**src/rtl/video_pkg.sv**
```systemverilog
// -----------------------------------------------------------------------------
// video_pkg
// Shared definitions for the video pattern generator and the video receiver
// blocks:
//   - default raster timing (1080p-style line/frame totals)
//   - blanking levels for 10-bit Y and C
//   - 75% colour-bar Y/Cb/Cr table (8 bars, 240 samples wide each)
//   - interleave_yc(): packs 10-bit Y and C as {Y9,C9,Y8,C8,...,Y0,C0}
// -----------------------------------------------------------------------------
package video_pkg;

    localparam int unsigned H_ACTIVE_DEF = 1920;
    localparam int unsigned H_TOTAL_DEF  = 2200;
    localparam int unsigned V_BLANK_DEF  = 45;
    localparam int unsigned V_TOTAL_DEF  = 1125;

    localparam logic [9:0] BLANK_Y = 10'd64;
    localparam logic [9:0] BLANK_C = 10'd512;

    localparam int unsigned BAR_WIDTH = 240;
    localparam int unsigned NUM_BARS  = 8;

    typedef enum logic {
        PAT_BARS = 1'b0,
        PAT_FLAT = 1'b1
    } pattern_e;

    typedef struct packed {
        logic [9:0] y;
        logic [9:0] cb;
        logic [9:0] cr;
    } ycbcr_t;

    // Entry 0 is the leftmost bar; each entry is {Y, Cb, Cr}.
    localparam logic [NUM_BARS-1:0][29:0] BAR_TABLE = {
        {10'd64,  10'd512, 10'd512},
        {10'd111, 10'd848, 10'd481},
        {10'd204, 10'd435, 10'd848},
        {10'd251, 10'd771, 10'd817},
        {10'd534, 10'd253, 10'd207},
        {10'd581, 10'd589, 10'd176},
        {10'd674, 10'd176, 10'd543},
        {10'd721, 10'd512, 10'd512}
    };

    function automatic logic [19:0] interleave_yc(input logic [9:0] y,
                                                  input logic [9:0] c);
        logic [19:0] w;
        w = '0;
        for (int unsigned i = 0; i < 10; i++) begin
            w[2*i+1] = y[i];
            w[2*i]   = c[i];
        end
        return w;
    endfunction

endpackage

```
**src/rtl/video_timing_cnt.sv**
```systemverilog
// -----------------------------------------------------------------------------
// video_timing_cnt
// Horizontal/vertical raster counters with combinational F/V/H/T/sof decode of
// the current counter state. The parent registers the decode, giving a single
// cen-cycle latency from counter state to outputs.
// Ports:
//   clk_i     clock
//   rst_i     synchronous active-high reset (h=H_ACTIVE, v=V_TOTAL-1)
//   cen_i     clock enable; counters advance only when high
//   h_odd     LSB of the horizontal count (Cb/Cr phase)
//   line_end  h count is at its last sample of the line
//   fvht      {F, V, H, T} for the current counter state
//   sof       current counter state is sample 0 of line 0
// -----------------------------------------------------------------------------
module video_timing_cnt
    import video_pkg::*;
#(
    parameter int unsigned H_ACTIVE = H_ACTIVE_DEF,
    parameter int unsigned H_TOTAL  = H_TOTAL_DEF,
    parameter int unsigned V_BLANK  = V_BLANK_DEF,
    parameter int unsigned V_TOTAL  = V_TOTAL_DEF
) (
    input  logic       clk_i,
    input  logic       rst_i,
    input  logic       cen_i,
    output logic       h_odd,
    output logic       line_end,
    output logic [3:0] fvht,
    output logic       sof
);

    localparam int unsigned HW = $clog2(H_TOTAL);
    localparam int unsigned VW = $clog2(V_TOTAL);

    logic [HW-1:0] h_cnt;
    logic [VW-1:0] v_cnt;

    always_ff @(posedge clk_i) begin
        if (rst_i) begin
            h_cnt <= HW'(H_ACTIVE);
            v_cnt <= VW'(V_TOTAL - 1);
        end else if (cen_i) begin
            if (line_end) begin
                h_cnt <= '0;
                v_cnt <= (v_cnt == VW'(V_TOTAL - 1)) ? '0 : v_cnt + VW'(1);
            end else begin
                h_cnt <= h_cnt + HW'(1);
            end
        end
    end

    always_comb begin
        line_end = (h_cnt == HW'(H_TOTAL - 1));
        h_odd    = h_cnt[0];
        fvht[3]  = 1'b0;
        fvht[2]  = (v_cnt < VW'(V_BLANK));
        fvht[1]  = (h_cnt >= HW'(H_ACTIVE));
        fvht[0]  = (h_cnt == '0) || (h_cnt == HW'(H_ACTIVE));
        sof      = (h_cnt == '0) && (v_cnt == '0);
    end

endmodule

```
**src/rtl/video_pattern_gen.sv**
```systemverilog
// -----------------------------------------------------------------------------
// video_pattern_gen
// Test-pattern source: 75% colour bars or a flat field, with embedded
// F/V/H/T timing and a start-of-frame pulse. All outputs are registered and
// lag the raster counters by one enabled cycle.
// Ports:
//   clk_i          clock
//   rst_i          synchronous active-high reset
//   cen_i          clock enable; all state and outputs hold while low
//   pattern_sel_i  0 = colour bars, 1 = flat field (latched at frame start)
//   flat_ycbcr_i   flat-field colour {Y, Cb, Cr} (latched at frame start)
//   fvht_o         timing {F, V, H, T}
//   video_o        interleaved {Y9,C9,...,Y0,C0}
//   sof_o          one enabled-cycle pulse on sample 0 of line 0
// -----------------------------------------------------------------------------
module video_pattern_gen
    import video_pkg::*;
#(
    parameter int unsigned H_ACTIVE = H_ACTIVE_DEF,
    parameter int unsigned H_TOTAL  = H_TOTAL_DEF,
    parameter int unsigned V_BLANK  = V_BLANK_DEF,
    parameter int unsigned V_TOTAL  = V_TOTAL_DEF
) (
    input  logic        clk_i,
    input  logic        rst_i,
    input  logic        cen_i,
    input  logic        pattern_sel_i,
    input  logic [29:0] flat_ycbcr_i,
    output logic [3:0]  fvht_o,
    output logic [19:0] video_o,
    output logic        sof_o
);

    logic       h_odd;
    logic       line_end;
    logic [3:0] fvht_next;
    logic       sof_next;

    video_timing_cnt #(
        .H_ACTIVE (H_ACTIVE),
        .H_TOTAL  (H_TOTAL),
        .V_BLANK  (V_BLANK),
        .V_TOTAL  (V_TOTAL)
    ) u_timing (
        .clk_i    (clk_i),
        .rst_i    (rst_i),
        .cen_i    (cen_i),
        .h_odd    (h_odd),
        .line_end (line_end),
        .fvht     (fvht_next),
        .sof      (sof_next)
    );

    // Pattern controls are captured only at frame start so a frame is never
    // split between two patterns.
    pattern_e pat_q;
    ycbcr_t   flat_q;

    always_ff @(posedge clk_i) begin
        if (rst_i) begin
            pat_q  <= PAT_BARS;
            flat_q <= '0;
        end else if (cen_i && sof_next) begin
            pat_q  <= pattern_e'(pattern_sel_i);
            flat_q <= ycbcr_t'(flat_ycbcr_i);
        end
    end

    // Bar index tracks h_cnt/BAR_WIDTH without a divider: a 0..BAR_WIDTH-1
    // sub-counter steps the index, both realigned to zero at line start.
    // The index saturates on the last bar; samples past it are blanking.
    logic [7:0] bar_sub;
    logic [2:0] bar_idx;

    always_ff @(posedge clk_i) begin
        if (rst_i) begin
            bar_sub <= '0;
            bar_idx <= '0;
        end else if (cen_i) begin
            if (line_end) begin
                bar_sub <= '0;
                bar_idx <= '0;
            end else if (bar_sub == 8'(BAR_WIDTH - 1)) begin
                bar_sub <= '0;
                if (bar_idx != 3'(NUM_BARS - 1)) begin
                    bar_idx <= bar_idx + 3'd1;
                end
            end else begin
                bar_sub <= bar_sub + 8'd1;
            end
        end
    end

    ycbcr_t     px;
    logic [9:0] y_next;
    logic [9:0] c_next;

    always_comb begin
        px     = (pat_q == PAT_FLAT) ? flat_q : ycbcr_t'(BAR_TABLE[bar_idx]);
        y_next = px.y;
        c_next = h_odd ? px.cr : px.cb;
        if (fvht_next[2] || fvht_next[1]) begin
            y_next = BLANK_Y;
            c_next = BLANK_C;
        end
    end

    always_ff @(posedge clk_i) begin
        if (rst_i) begin
            fvht_o  <= 4'b0010;
            video_o <= interleave_yc(BLANK_Y, BLANK_C);
            sof_o   <= 1'b0;
        end else if (cen_i) begin
            fvht_o  <= fvht_next;
            video_o <= interleave_yc(y_next, c_next);
            sof_o   <= sof_next;
        end
    end

endmodule

```
**config.mk**
```make
export PLATFORM = asap7
export DESIGN_NAME = video_pattern_gen
export DESIGN_NICKNAME = d
export VERILOG_FILES = /design/src/rtl/video_pkg.sv /design/src/rtl/video_timing_cnt.sv /design/src/rtl/video_pattern_gen.sv
export SDC_FILE = /design/constraint.sdc
export NUM_CORES = 1
export LEC_CHECK = 0
export ABC_CLOCK_PERIOD_IN_PS = 305
export BUFFER_PORTS_ARGS = -buffer_cell BUFx2_ASAP7_75t_R
export CAP_MARGIN = 20
export CORE_ASPECT_RATIO = 2
export CORE_MARGIN = 0.75
export CORE_UTILIZATION = 35
export CORNER = BC
export CTS_CLUSTER_DIAMETER = 10
export DETAILED_ROUTE_END_ITERATION = 8
export SYNTH_ARGS = -nofsm -noshare
export SYNTH_HDL_FRONTEND = slang
export SYNTH_SLANG_ARGS = --single-unit
```
**constraint.sdc**
```tcl
# times in ps, capacitances in fF
create_clock -name clk_i -period 305 [get_ports clk_i]
set_input_delay 15.25 -clock clk_i [delete_from_list [all_inputs] [get_ports clk_i]]
set_output_delay 15.25 -clock clk_i [all_outputs]
set_load 5 [all_outputs]
```
==> results of run 1 <==
layout make-up:
class	count	area [µm²]
tie	1	0.0437
sequential	110	32.1
tap	150	4.37
clock inverter	3	0.510
fill	1026	120
timing repair buffer	130	9.67
multi-input combinational	340	34.5
inverter	65	3.13
clock buffer	12	1.50
worst paths after layout:
check                    start  slack, ps                 end  cells after the start
min reg2reg         video_o[3]         47          video_o[3]                      3
max reg2reg  u_timing.h_cnt[0]         52  u_timing.h_cnt[10]                      7
max          u_timing.h_cnt[0]         52  u_timing.h_cnt[10]                      7
min                      rst_i          3         video_o[17]                      3
cells in the final DEF, fill, tap and decap left out, types with 8 or more instances in the layout:
cell type and count:
AND2x2 33, AND3x1 19, AO21x1 31, AO32x1 13, BUFx2 123, BUFx3 8
BUFx4 9, DFFHQNx1 110, INVx1 60, NAND2x1 75, NOR2x1 16, OA211x2 46
OA21x2 15, OAI21x1 10, OR2x2 14, OR3x1 12, OR5x1 11, XNOR2x2 9
cells in the mapped netlist (6+ instances only):
| cell | n |
|---|---|
| BUFx2 | 26 |
| OR3x1 | 12 |
| AND3x1 | 19 |
| AND2x2 | 33 |
| NOR2x1 | 16 |
| OAI21x1 | 10 |
| DFFHQNx1 | 110 |
| XNOR2x2 | 9 |
| AND4x1 | 7 |
| INVx1 | 60 |
| OR2x2 | 14 |
| OA211x2 | 46 |
| NAND2x1 | 75 |
| AO32x1 | 13 |
| AO21x1 | 31 |
| OA21x2 | 15 |
| OR5x1 | 11 |
| BUFx6f | 6 |
critical path, stage by stage, from the launching register on:
cell and delay [ps]:
DFFHQNx1 53, BUFx3 26, OR5x1 40, OR4x1 41, OR3x1 30, OR2x2 21
XNOR2x2 19, NAND2x1 7
through the flow:
| step | worst slack [ps] | total power, mW |
|---|---|---|
| after detailed placement | 55.9 | 0.619 |
| after floorplan | 70.8 | 0.606 |
| final | 52.4 | 0.936 |
| after global placement | 58.5 | 0.619 |
| after global routing | 46.8 | 0.953 |
| after CTS | 53.3 | 0.936 |
power by group through the flow:
stage / clock network (mW) / logic, mW / registers (mW)
after floorplan: 0 / 0.0378 / 0.568
after global placement: 0 / 0.0501 / 0.569
after detailed placement: 0 / 0.0505 / 0.569
after CTS: 0.321 / 0.0682 / 0.546
after global routing: 0.335 / 0.0713 / 0.547
final: 0.321 / 0.0682 / 0.546
routing by layer:
layer / GRT usage / wire length (µm)
M2: 0.131 / 508
M3: 0.189 / 935
M4: 0.0118 / 61
M5: 0.0209 / 35
M6: 0 / 0
M7: 0 / 0
cells by family after synthesis:
group                  synth area share
AND/OR/NAND/NOR                   0.257
flip-flops                        0.441
AO/OA/AOI/OAI                     0.188
buffers and inverters            0.0848
XOR/XNOR                         0.0287
other                          0.000602
==> run_results.csv, run 1 <==
group,metric,value,unit
floorplan,fp-row-count,75,
route,avgRoutedWirePerCell,1.90,µm
power,power.share.sequential,0.584,
route,detailedRoute.firstPassIterationCount,3,
cts,tritoncts,"built",
route,postRouteWirelength,1.54,mm
run,maxCapViolations,0,
place,post_dp_cell_area,79.2,µm²
power,p_int,710,µW
place,quantity_of_i_o_buffers_inserted_on_ports,57,
power,comb_power_share,0.073,
timing,clock-skew-final,4.60,ps
floorplan,initial_core_util,0.354,
timing,setup_viol_count_final,0,
power,power.static_leakage,55.1,nW
timing,clock.fmax,3.96,GHz
run_status,status,"finished, final reports clean",
cells_and_area,utilization_after_layout,0.418,
cts,tritoncts.num_buffers,9,
power,power.share.switching,0.241,
yosys,async_reset_ff_frac,0,
route,route.detailed.drc,0,
yosys,synth_cell_types,39,
global_route,grt_remaining_overflow,0,
critical_path,setup.worst_path.class,"reg -> reg",
timing,post-route-min-period,253,ps
cells_and_area,drive_above_1_share,0.424,
power,ir_worst_vdd,4330,µV
yosys,netlist.area_leader.share,0.441,
floorplan,floorplan.core_area,206,µm²
floorplan,die-height,21.9,µm
yosys,largest_cells_by_area_after_synthesis,"DFFHQNx1 (44%), NAND2x1 (9.0%), OA211x2 (7.4%), AND2x2 (4.0%), AO21x1 (3.7%)",
place,place_inst,732,
yosys,number_of_nets_produced_by_synthesis,583,
route,antenna_left,0,
cells_and_area,final_nets,691,
timing,final_min_period_over_clock_period,0.828,
cts,clock_latency_reported_for_the_late_side_of_the_worst_skew_pair,51,ps
route,route.detailed.vias_per_inst,6.19,
critical_path,startpoint_types,"register",
yosys,postSynthAreaPerCell,0.132,µm²
global_route,number_of_global_route_vias_before_repair,5089,
yosys,postSynth.topFlopCell,"DFFHQNx1",
route,initialDrtViolationCount,123,
cells_and_area,antenna-diode-count,0,
cells_and_area,final_design_area_no_fill,85.8,µm²
critical_path,worst-path-max-fanout,9,
power,net-switching-power,226,µW
timing,timing_hold_violations_final,0,
yosys,post_synth_inst_count,549,
cells_and_area,layoutNonFillerInstCount,811,
yosys,yosys_register_bits,110,
cts,clkSlewWorstSetupHoldPaths,24,ps
global_route,global_route_wire_length_before_repair,2.40,mm
timing,tightestPinTransition,85.7,ps
place,global_placement_routability_congestion,0.552,
cts,tritoncts_num_sinks,110,
timing,final.hold.worst_slack,2.90,ps
cells_and_area,area_growth,18.1,%
hold_path,hold_path_class,"in -> reg",
cts,root_buffer,"BUFx4",
floorplan,num_io_pins,59,
yosys,ys_seq_area_frac,0.441,
timing,max-slew-margin-rel,0.732,
cts,cts.htree.levels,3,
cts,cts_setup_buffers,0,
yosys,mappedNetlistArea,72.7,µm²
timing,setup_repair_after_global_routing_missed_its_margin,"false",
floorplan,width_of_the_die,11.7,µm
timing,final.setup.tns,0,ps
global_route,grt.total_usage,0.0746,
cts,holdBufCountCts,64,
critical_path,setup.worst_path.end_class,"register",
cts,cts_resized,0,
cts,cts.path.max_buffers,2,
power,power.density_cell_area,10900,nW/µm²
floorplan,dieArea,256,µm²
global_route,largest_net_degree_at_the_start_of_global_routing,43,
route,route.vias.total,5023,
yosys,netlist.top_cell.by_area,"DFFHQNx1",
yosys,yosysWarnings,1,
critical_path,cp_data_required_time,344,ps
timing,maxSlewViolCount,0,
place,dp_hpwl,1.14,mm
power,clock_power_share,0.343,
critical_path,arrival,291,ps
(Power assumes the default switching activity.)
==> run 2, diff against run 1 <==
--- a/config.mk
+++ b/config.mk
@@ -5,7 +5,8 @@
 export SDC_FILE = /design/constraint.sdc
 export NUM_CORES = 1
 export LEC_CHECK = 0
-export ABC_CLOCK_PERIOD_IN_PS = 305
+export ABC_AREA = 1
+export ABC_CLOCK_PERIOD_IN_PS = 200
 export BUFFER_PORTS_ARGS = -buffer_cell BUFx2_ASAP7_75t_R
 export CAP_MARGIN = 20
 export CORE_ASPECT_RATIO = 2
==> constraint.sdc (replaced) <==
# times in ps, capacitances in fF
create_clock -name clk_i -period 200 [get_ports clk_i]
set_input_delay 10 -clock clk_i [delete_from_list [all_inputs] [get_ports clk_i]]
set_output_delay 10 -clock clk_i [all_outputs]
set_load 5 [all_outputs]
==> run 2 against run 1 <==
The flow now finishes with violations (setup timing). Highest routed layer unchanged. Largest power group unchanged. Critical endpoint is now flat_q[23]. Largest cell class unchanged. Count of clock-buffer cells in the layout unchanged. Clock skew decreased by 1.5 ps. Combinational power rose by 120%. Flip-flop and latch count did not move.
==> run_results.csv, run 2 <==
group,metric,value,unit
timing,final.setup.tns,-86.2,ps
hold_path,hold_path_class,"in -> reg",
floorplan,floorplan.core_area,234,µm²
timing,setup_viol_count_final,27,
timing,final.setup.worst_slack,-7.18,ps
route,drt-m2-wl,599,µm
critical_path,setup.reg_to_reg.worst_slack,-7,ps
timing,setup_repair_after_global_routing_missed_its_margin,"true",
yosys,netlist.area_leader.share,0.387,
critical_path,critical_path.slowest_cell,"DFFHQNx2",
critical_path,worst-path-max-fanout,6,
yosys,synth_simple_gate_area_share,0.253,
cells_and_area,layout.cells.most_common_list,"BUFx2 (140), INVx1 (108), DFFHQNx1 (104)",
global_route,grt.total_usage,0.0780,
cells_and_area,final_nets,917,
cts,tritoncts.num_buffers,9,
yosys,synth_cell_types,42,
yosys,async_reset_ff_frac,0,
cts,cts.htree.levels,3,
timing,post-route-min-period,207,ps
route,postRouteWirelength,1.75,mm
route,route.vias.total,5897,
cts,cts.path.max_buffers,2,
yosys,number_of_nets_produced_by_synthesis,697,
cells_and_area,area_growth,31.8,%
critical_path,arrival,240,ps
yosys,largest_cells_by_area_after_synthesis,"DFFHQNx1 (39%), NOR2x1 (6.1%), INVx1 (6.0%), OAI21x1 (5.6%), NAND2x1 (5.3%)",
place,dp_hpwl,1.31,mm
floorplan,initial_core_util,0.354,
yosys,ys_seq_area_frac,0.387,
yosys,mappedNetlistArea,82.9,µm²
floorplan,fp-row-count,80,
cts,clock_latency_reported_for_the_late_side_of_the_worst_skew_pair,44,ps
cts,clkSlewWorstSetupHoldPaths,16,ps
route,routed-wl-m4,70,µm
run_status,status,"complete, but fails checks",
run,maxCapViolations,0,
critical_path,setup.worst_path.end_class,"register",
critical_path,cp_data_required_time,233,ps
yosys,postSynthAreaPerCell,0.125,µm²
hold_path,min_delay_worst_endpoint,"flat_q[8]",
floorplan,dieArea,288,µm²
global_route,number_of_global_route_vias_before_repair,5911,
yosys,synth.cells.most_frequent,"INVx1 (113), DFFHQNx1 (110), NOR2x1 (58)",
route,initialDrtViolationCount,100,
floorplan,num_io_pins,59,
yosys,synth.most_common_cell,"INVx1",
critical_path,critical_path.cell_chain,"BUFx3 > AND4x1 > AND4x1 > NAND2x1 > NOR2x2 > BUFx3 > BUFx12f > OAI21x1 > AOI21x1",
yosys,netlist.top_cell.by_area,"DFFHQNx1",
yosys,synth_compound_area_frac,0.233,
yosys,post_synth_inst_count,663,
global_route,grt_remaining_overflow,0,
critical_path,setup.worst_path.class,"reg -> reg",
power,power.static_leakage,75.6,nW
critical_path,startpoint_types,"register",
route,avgRoutedWirePerCell,1.67,µm
cts,tritoncts_num_sinks,110,
cts,root_buffer,"BUFx8",
yosys,largest_family_of_logic_cells_by_synthesized_area,"simple AND/OR/NAND/NOR gates",
hold_path,worstHoldPathCells,5,
critical_path,reg2regPathDepth,9,
timing,clock.fmax,4.83,GHz
route,route.detailed.vias_per_inst,5.63,
timing,max-slew-margin-rel,0.377,
yosys,yosysWarnings,1,
global_route,global_route_wire_length_before_repair,2.80,mm
cells_and_area,antenna-diode-count,0,
yosys,synth_xor_area_frac,0.0176,
route,routed-wl-m3,1.03,mm
cells_and_area,final_design_area_no_fill,109,µm²
timing,clock-skew-final,3.13,ps
route,antenna_left,0,
timing,final_min_period_over_clock_period,1.04,
power,power.density_cell_area,14900,nW/µm²
route,route.detailed.drc,0,
floorplan,width_of_the_die,12.4,µm
cells_and_area,layout_commonest_cell,"BUFx2",
timing,maxSlewViolCount,0,
timing,timing_hold_violations_final,0,
critical_path,reg2reg_from,"u_timing.h_cnt[1]",
yosys,synth_adder_area_share,0,
place,post_dp_cell_area,96.5,µm²
timing,tightestPinTransition,199,ps
cells_and_area,drive_above_1_share,0.423,
floorplan,die-height,23.3,µm
yosys,postSynth.topFlopCell,"DFFHQNx1",
cts,tritoncts,"built",
critical_path,crit-reg2reg-capture,"flat_q[23]",
place,global_placement_routability_congestion,0.570,
global_route,largest_net_degree_at_the_start_of_global_routing,50,
power,ir_worst_vdd,7500,µV
hold_path,min_from,"flat_ycbcr_i[8]",
yosys,yosys_register_bits,110,
place,quantity_of_i_o_buffers_inserted_on_ports,57,
route,detailedRoute.firstPassIterationCount,3,
critical_path,critical_path.max_stage_delay,44,ps
run_status,failing_checks,"setup timing",
[run 2: cell types whose count changed after synthesis, sizes merged, moves of 20 or more]
cell,change
AOI21,+33
INV,+62
NOR2,+47
OA21,+20
OA211,-45
OAI21,+30
[run 2: worst max path at each step]
stage / startpoint / to / depth (start not counted)
floorplan: u_timing.h_cnt[7] / u_timing.v_cnt[10] / 10
global placement: u_timing.h_cnt[0] / register / 8
detailed placement: u_timing.h_cnt[0] / register / 8
CTS: u_timing.h_cnt[1] / register / 11
global route: u_timing.h_cnt[4] / flat_q[21] / 9
finish: u_timing.h_cnt[1] / flat_q[23] / 9
[run 2: worst max-delay path: cells and delay by family, from the launching register on]
kind                   cells  cell delay (ps)
AO/OA/AOI/OAI              2               22
buffers and inverters      3               47
flip-flops                 1               44
AND/OR/NAND/NOR            4               78
[run 2: kinds of logic (layout without fill, tap and decap cells)]
group | Yosys count | in the layout
simple gates | 209 | 210
flops | 110 | 110
buf+inv | 161 | 384
other cells | 1 | 1
xor+xnor | 9 | 9
compound gates | 173 | 173
[run 2: area by class of cell]
type	count	area, µm²
clock buffers	12	2.32
inverters	127	6.02
tie cells	1	0.0437
flip-flops and latches	110	32.2
well taps	160	4.67
multi-input cells	392	42.7
clock inverters	3	0.816
fillers	1284	125
repair buffers	242	20.5
[run 2: timing repair]
item	4_1_cts	5_1_grt
resized for setup	21	13
hold buffers	81	1
setup buffers	15	10
setup endpoints to repair	69	64
gates cloned	3	2
endpoints found under the hold margin	37	1
pin swaps	15	10
[run 2: through the flow]
step / utilization / hold slack (ps) / setup slack (ps) / total power [mW] / instances
finish: 0.466 / 3.91 / -7.18 / 1.63 / 1047
global placement: 0.412 / 24.0 / -14.8 / 0.982 / 922
CTS: 0.461 / 0.218 / -3.43 / 1.64 / 1036
detailed placement: 0.412 / 24.4 / -15.4 / 0.982 / 922
global route: 0.466 / 3.19 / -13.3 / 1.67 / 1047
floorplan: - / 11.5 / -8.94 / 0.947 / 663
[run 2: power by group]
group,switching (mW),internal [mW]
combinational,0.0774,0.0732
clock,0.310,0.328
sequential,0.00542,0.834
total,0.393,1.24
[run 2: per-layer routing]
layer / vias up / part of all wire / global-route usage
M5: 0 / 0.025 / 0.0242
M7: - / 0 / 0
M4: 41 / 0.040 / 0.0176
M6: 0 / 0 / 0
M2: 3176 / 0.34 / 0.144
M3: 136 / 0.59 / 0.187
M1: 2544 / - / -
==> run 3, diff against run 2 <==
--- a/config.mk
+++ b/config.mk
@@ -7,7 +7,6 @@
 export LEC_CHECK = 0
 export ABC_AREA = 1
 export ABC_CLOCK_PERIOD_IN_PS = 200
-export BUFFER_PORTS_ARGS = -buffer_cell BUFx2_ASAP7_75t_R
 export CAP_MARGIN = 20
 export CORE_ASPECT_RATIO = 2
 export CORE_MARGIN = 0.75
@@ -15,6 +14,8 @@
 export CORNER = BC
 export CTS_CLUSTER_DIAMETER = 10
 export DETAILED_ROUTE_END_ITERATION = 8
+export DONT_BUFFER_PORTS = 1
+export MAX_ROUTING_LAYER = M5
 export SYNTH_ARGS = -nofsm -noshare
 export SYNTH_HDL_FRONTEND = slang
 export SYNTH_SLANG_ARGS = --single-unit
==> run 3 against run 2 <==
The flow still finishes with violations (setup timing). Power shrank 0.17%. Clock power is essentially flat. Register-to-register slack gained 2 ps. Setup slack gained 1.5 ps. Count of clock-buffer cells in the layout shrank 1. Cell count shrank 3.2%. Via count shrank 1.8%. Hold slack lost 2.5 ps. Largest cell class unchanged. Largest power group unchanged. Highest routed layer unchanged.
==> run_results.csv, run 3 (synthesis results as in run 2) <==
group,metric,value,unit
cells_and_area,layout.cells.most_common_list,"BUFx2 (130), INVx1 (112), DFFHQNx1 (104)",
route,route.vias.total,5792,
route,route.detailed.drc,0,
run_status,status,"complete, but fails checks",
critical_path,reg2regPathDepth,8,
route,antenna_left,0,
route,initialDrtViolationCount,78,
floorplan,fp-row-count,80,
place,quantity_of_i_o_buffers_inserted_on_ports,0,
cts,root_buffer,"BUFx8",
timing,clock.fmax,4.86,GHz
place,placement.setup.worst_slack,-10.6,ps
cells_and_area,final_design_area_no_fill,106,µm²
power,power.density_cell_area,15400,nW/µm²
cells_and_area,drive_above_1_share,0.395,
run,maxCapViolations,0,
cts,tritoncts,"built",
timing,max-slew-margin-rel,0.598,
cells_and_area,antenna-diode-count,0,
global_route,grt_remaining_overflow,0,
cts,cts.htree.levels,3,
cells_and_area,final_nets,883,
cts,tritoncts_num_sinks,110,
timing,post-route-min-period,206,ps
global_route,grt.total_usage,0.101,
critical_path,cp_data_required_time,234,ps
critical_path,worst-path-max-fanout,7,
cells_and_area,utilization_after_layout,0.450,
timing,tightestPinTransition,129,ps
route,avgRoutedWirePerCell,1.75,µm
cts,tritoncts.num_buffers,9,
timing,final.setup.worst_slack,-5.67,ps
critical_path,crit-reg2reg-capture,"flat_q[1]",
floorplan,dieArea,288,µm²
floorplan,die-height,23.3,µm
critical_path,setup.worst_path.class,"reg -> reg",
place,dp_hpwl,1.31,mm
floorplan,floorplan.core_area,234,µm²
global_route,largest_net_degree_at_the_start_of_global_routing,36,
global_route,number_of_global_route_vias_before_repair,5747,
timing,clock-skew-final,3.58,ps
floorplan,num_io_pins,59,
timing,timing_hold_violations_final,0,
critical_path,setup.worst_path.end_class,"register",
timing,maxSlewViolCount,0,
global_route,global_route_wire_length_before_repair,2.79,mm
cts,clock_latency_reported_for_the_late_side_of_the_worst_skew_pair,45,ps
timing,setup_repair_after_global_routing_missed_its_margin,"true",
timing,final_min_period_over_clock_period,1.03,
route,detailedRoute.firstPassIterationCount,4,
cells_and_area,layout_commonest_cell,"BUFx2",
place,post_dp_cell_area,91.1,µm²
power,total_power,1.63,mW
hold_path,hold_path_class,"in -> reg",
floorplan,initial_core_util,0.354,
floorplan,width_of_the_die,12.4,µm
critical_path,setup.reg_to_reg.worst_slack,-6,ps
cts,clkSlewWorstSetupHoldPaths,17,ps
cells_and_area,area_growth,27.3,%
route,route.detailed.vias_per_inst,5.71,
timing,setup_viol_count_final,38,
critical_path,reg2reg_from,"u_timing.h_cnt[0]",
run_status,failing_checks,"setup timing",
route,postRouteWirelength,1.77,mm
critical_path,startpoint_types,"register",
hold_path,min_from,"rst_i",
power,ir_worst_vdd,7060,µV
power,power.static_leakage,70.9,nW
place,global_placement_routability_congestion,0.616,
critical_path,arrival,239,ps
critical_path,crit_path_start,"u_timing.h_cnt[0]",
cts,cts.path.max_buffers,2,
critical_path,worstSetupEndpoint,"flat_q[1]",
run 3: critical path, stage by stage (launching register included):
cell	delay [ps]
DFFHQNx2	50
BUFx3	17
AND4x1	24
AND4x1	24
NAND2x1	13
NOR2x2	18
BUFx6f	20
OAI21x1	9
AOI21x1	14
run 3: per-stage QoR:
step                      setup TNS, ps  cells  hold slack [ps]
after CTS                         -15.9    969            -38.0
after detailed placement           -333    856             10.8
after floorplan                   -54.7    663             11.5
after global routing               -325   1014           0.0593
after global placement             -298    856             9.53
final                             -81.2   1014             1.37
run 3: power by group:
part	total (mW)	leakage [nW]	switching (mW)	internal [mW]
Sequential	0.839	17.6	0.00556	0.834
Combinational	0.149	50.8	0.0771	0.0722
Clock	0.637	2.45	0.333	0.305
run 3: routing by layer:
layer  wire (µm)  up-vias  global-route usage
M7             0        -                   -
M6             0        0                   -
M5            51        0              0.0243
M4            89       39              0.0188
M3          1040      176               0.185
M2           591     3100               0.143
M1             -     2477                   -
run 3: area by class of cell:
cell class,instances,area [µm²]
Clock buffer,11,2.08
Clock inverter,5,0.831
Fill cell,1157,129
Inverter,127,5.93
Multi-Input combinational cell,392,42.7
Sequential cell,110,32.2
Tap cell,160,4.67
Tie cell,1,0.0437
Timing Repair Buffer,208,17.2
run 3: what timing repair did:
item                                   CTS  global route
pin swaps                               14            32
hold buffers                            90            39
endpoints found under the hold margin   78            22
setup endpoints to repair               63            73
setup buffers                            7             5
gates resized for setup                  9            17
cloned                                   1             1
run 3: how the worst min path moves through the flow:
stage | to | slack, ps | depth (start not counted)
2_1_floorplan | flat_q[0] | 12 | 2
6_report | fvht_o[0] | 1 | 2
5_1_grt | bar_idx[0] | 0.06 | 5
4_1_cts | video_o[10] | -38 | 1
3_5_place_dp | fvht_o[0] | 11 | 1
3_3_place_gp | u_timing.v_cnt[1] | 10 | 1
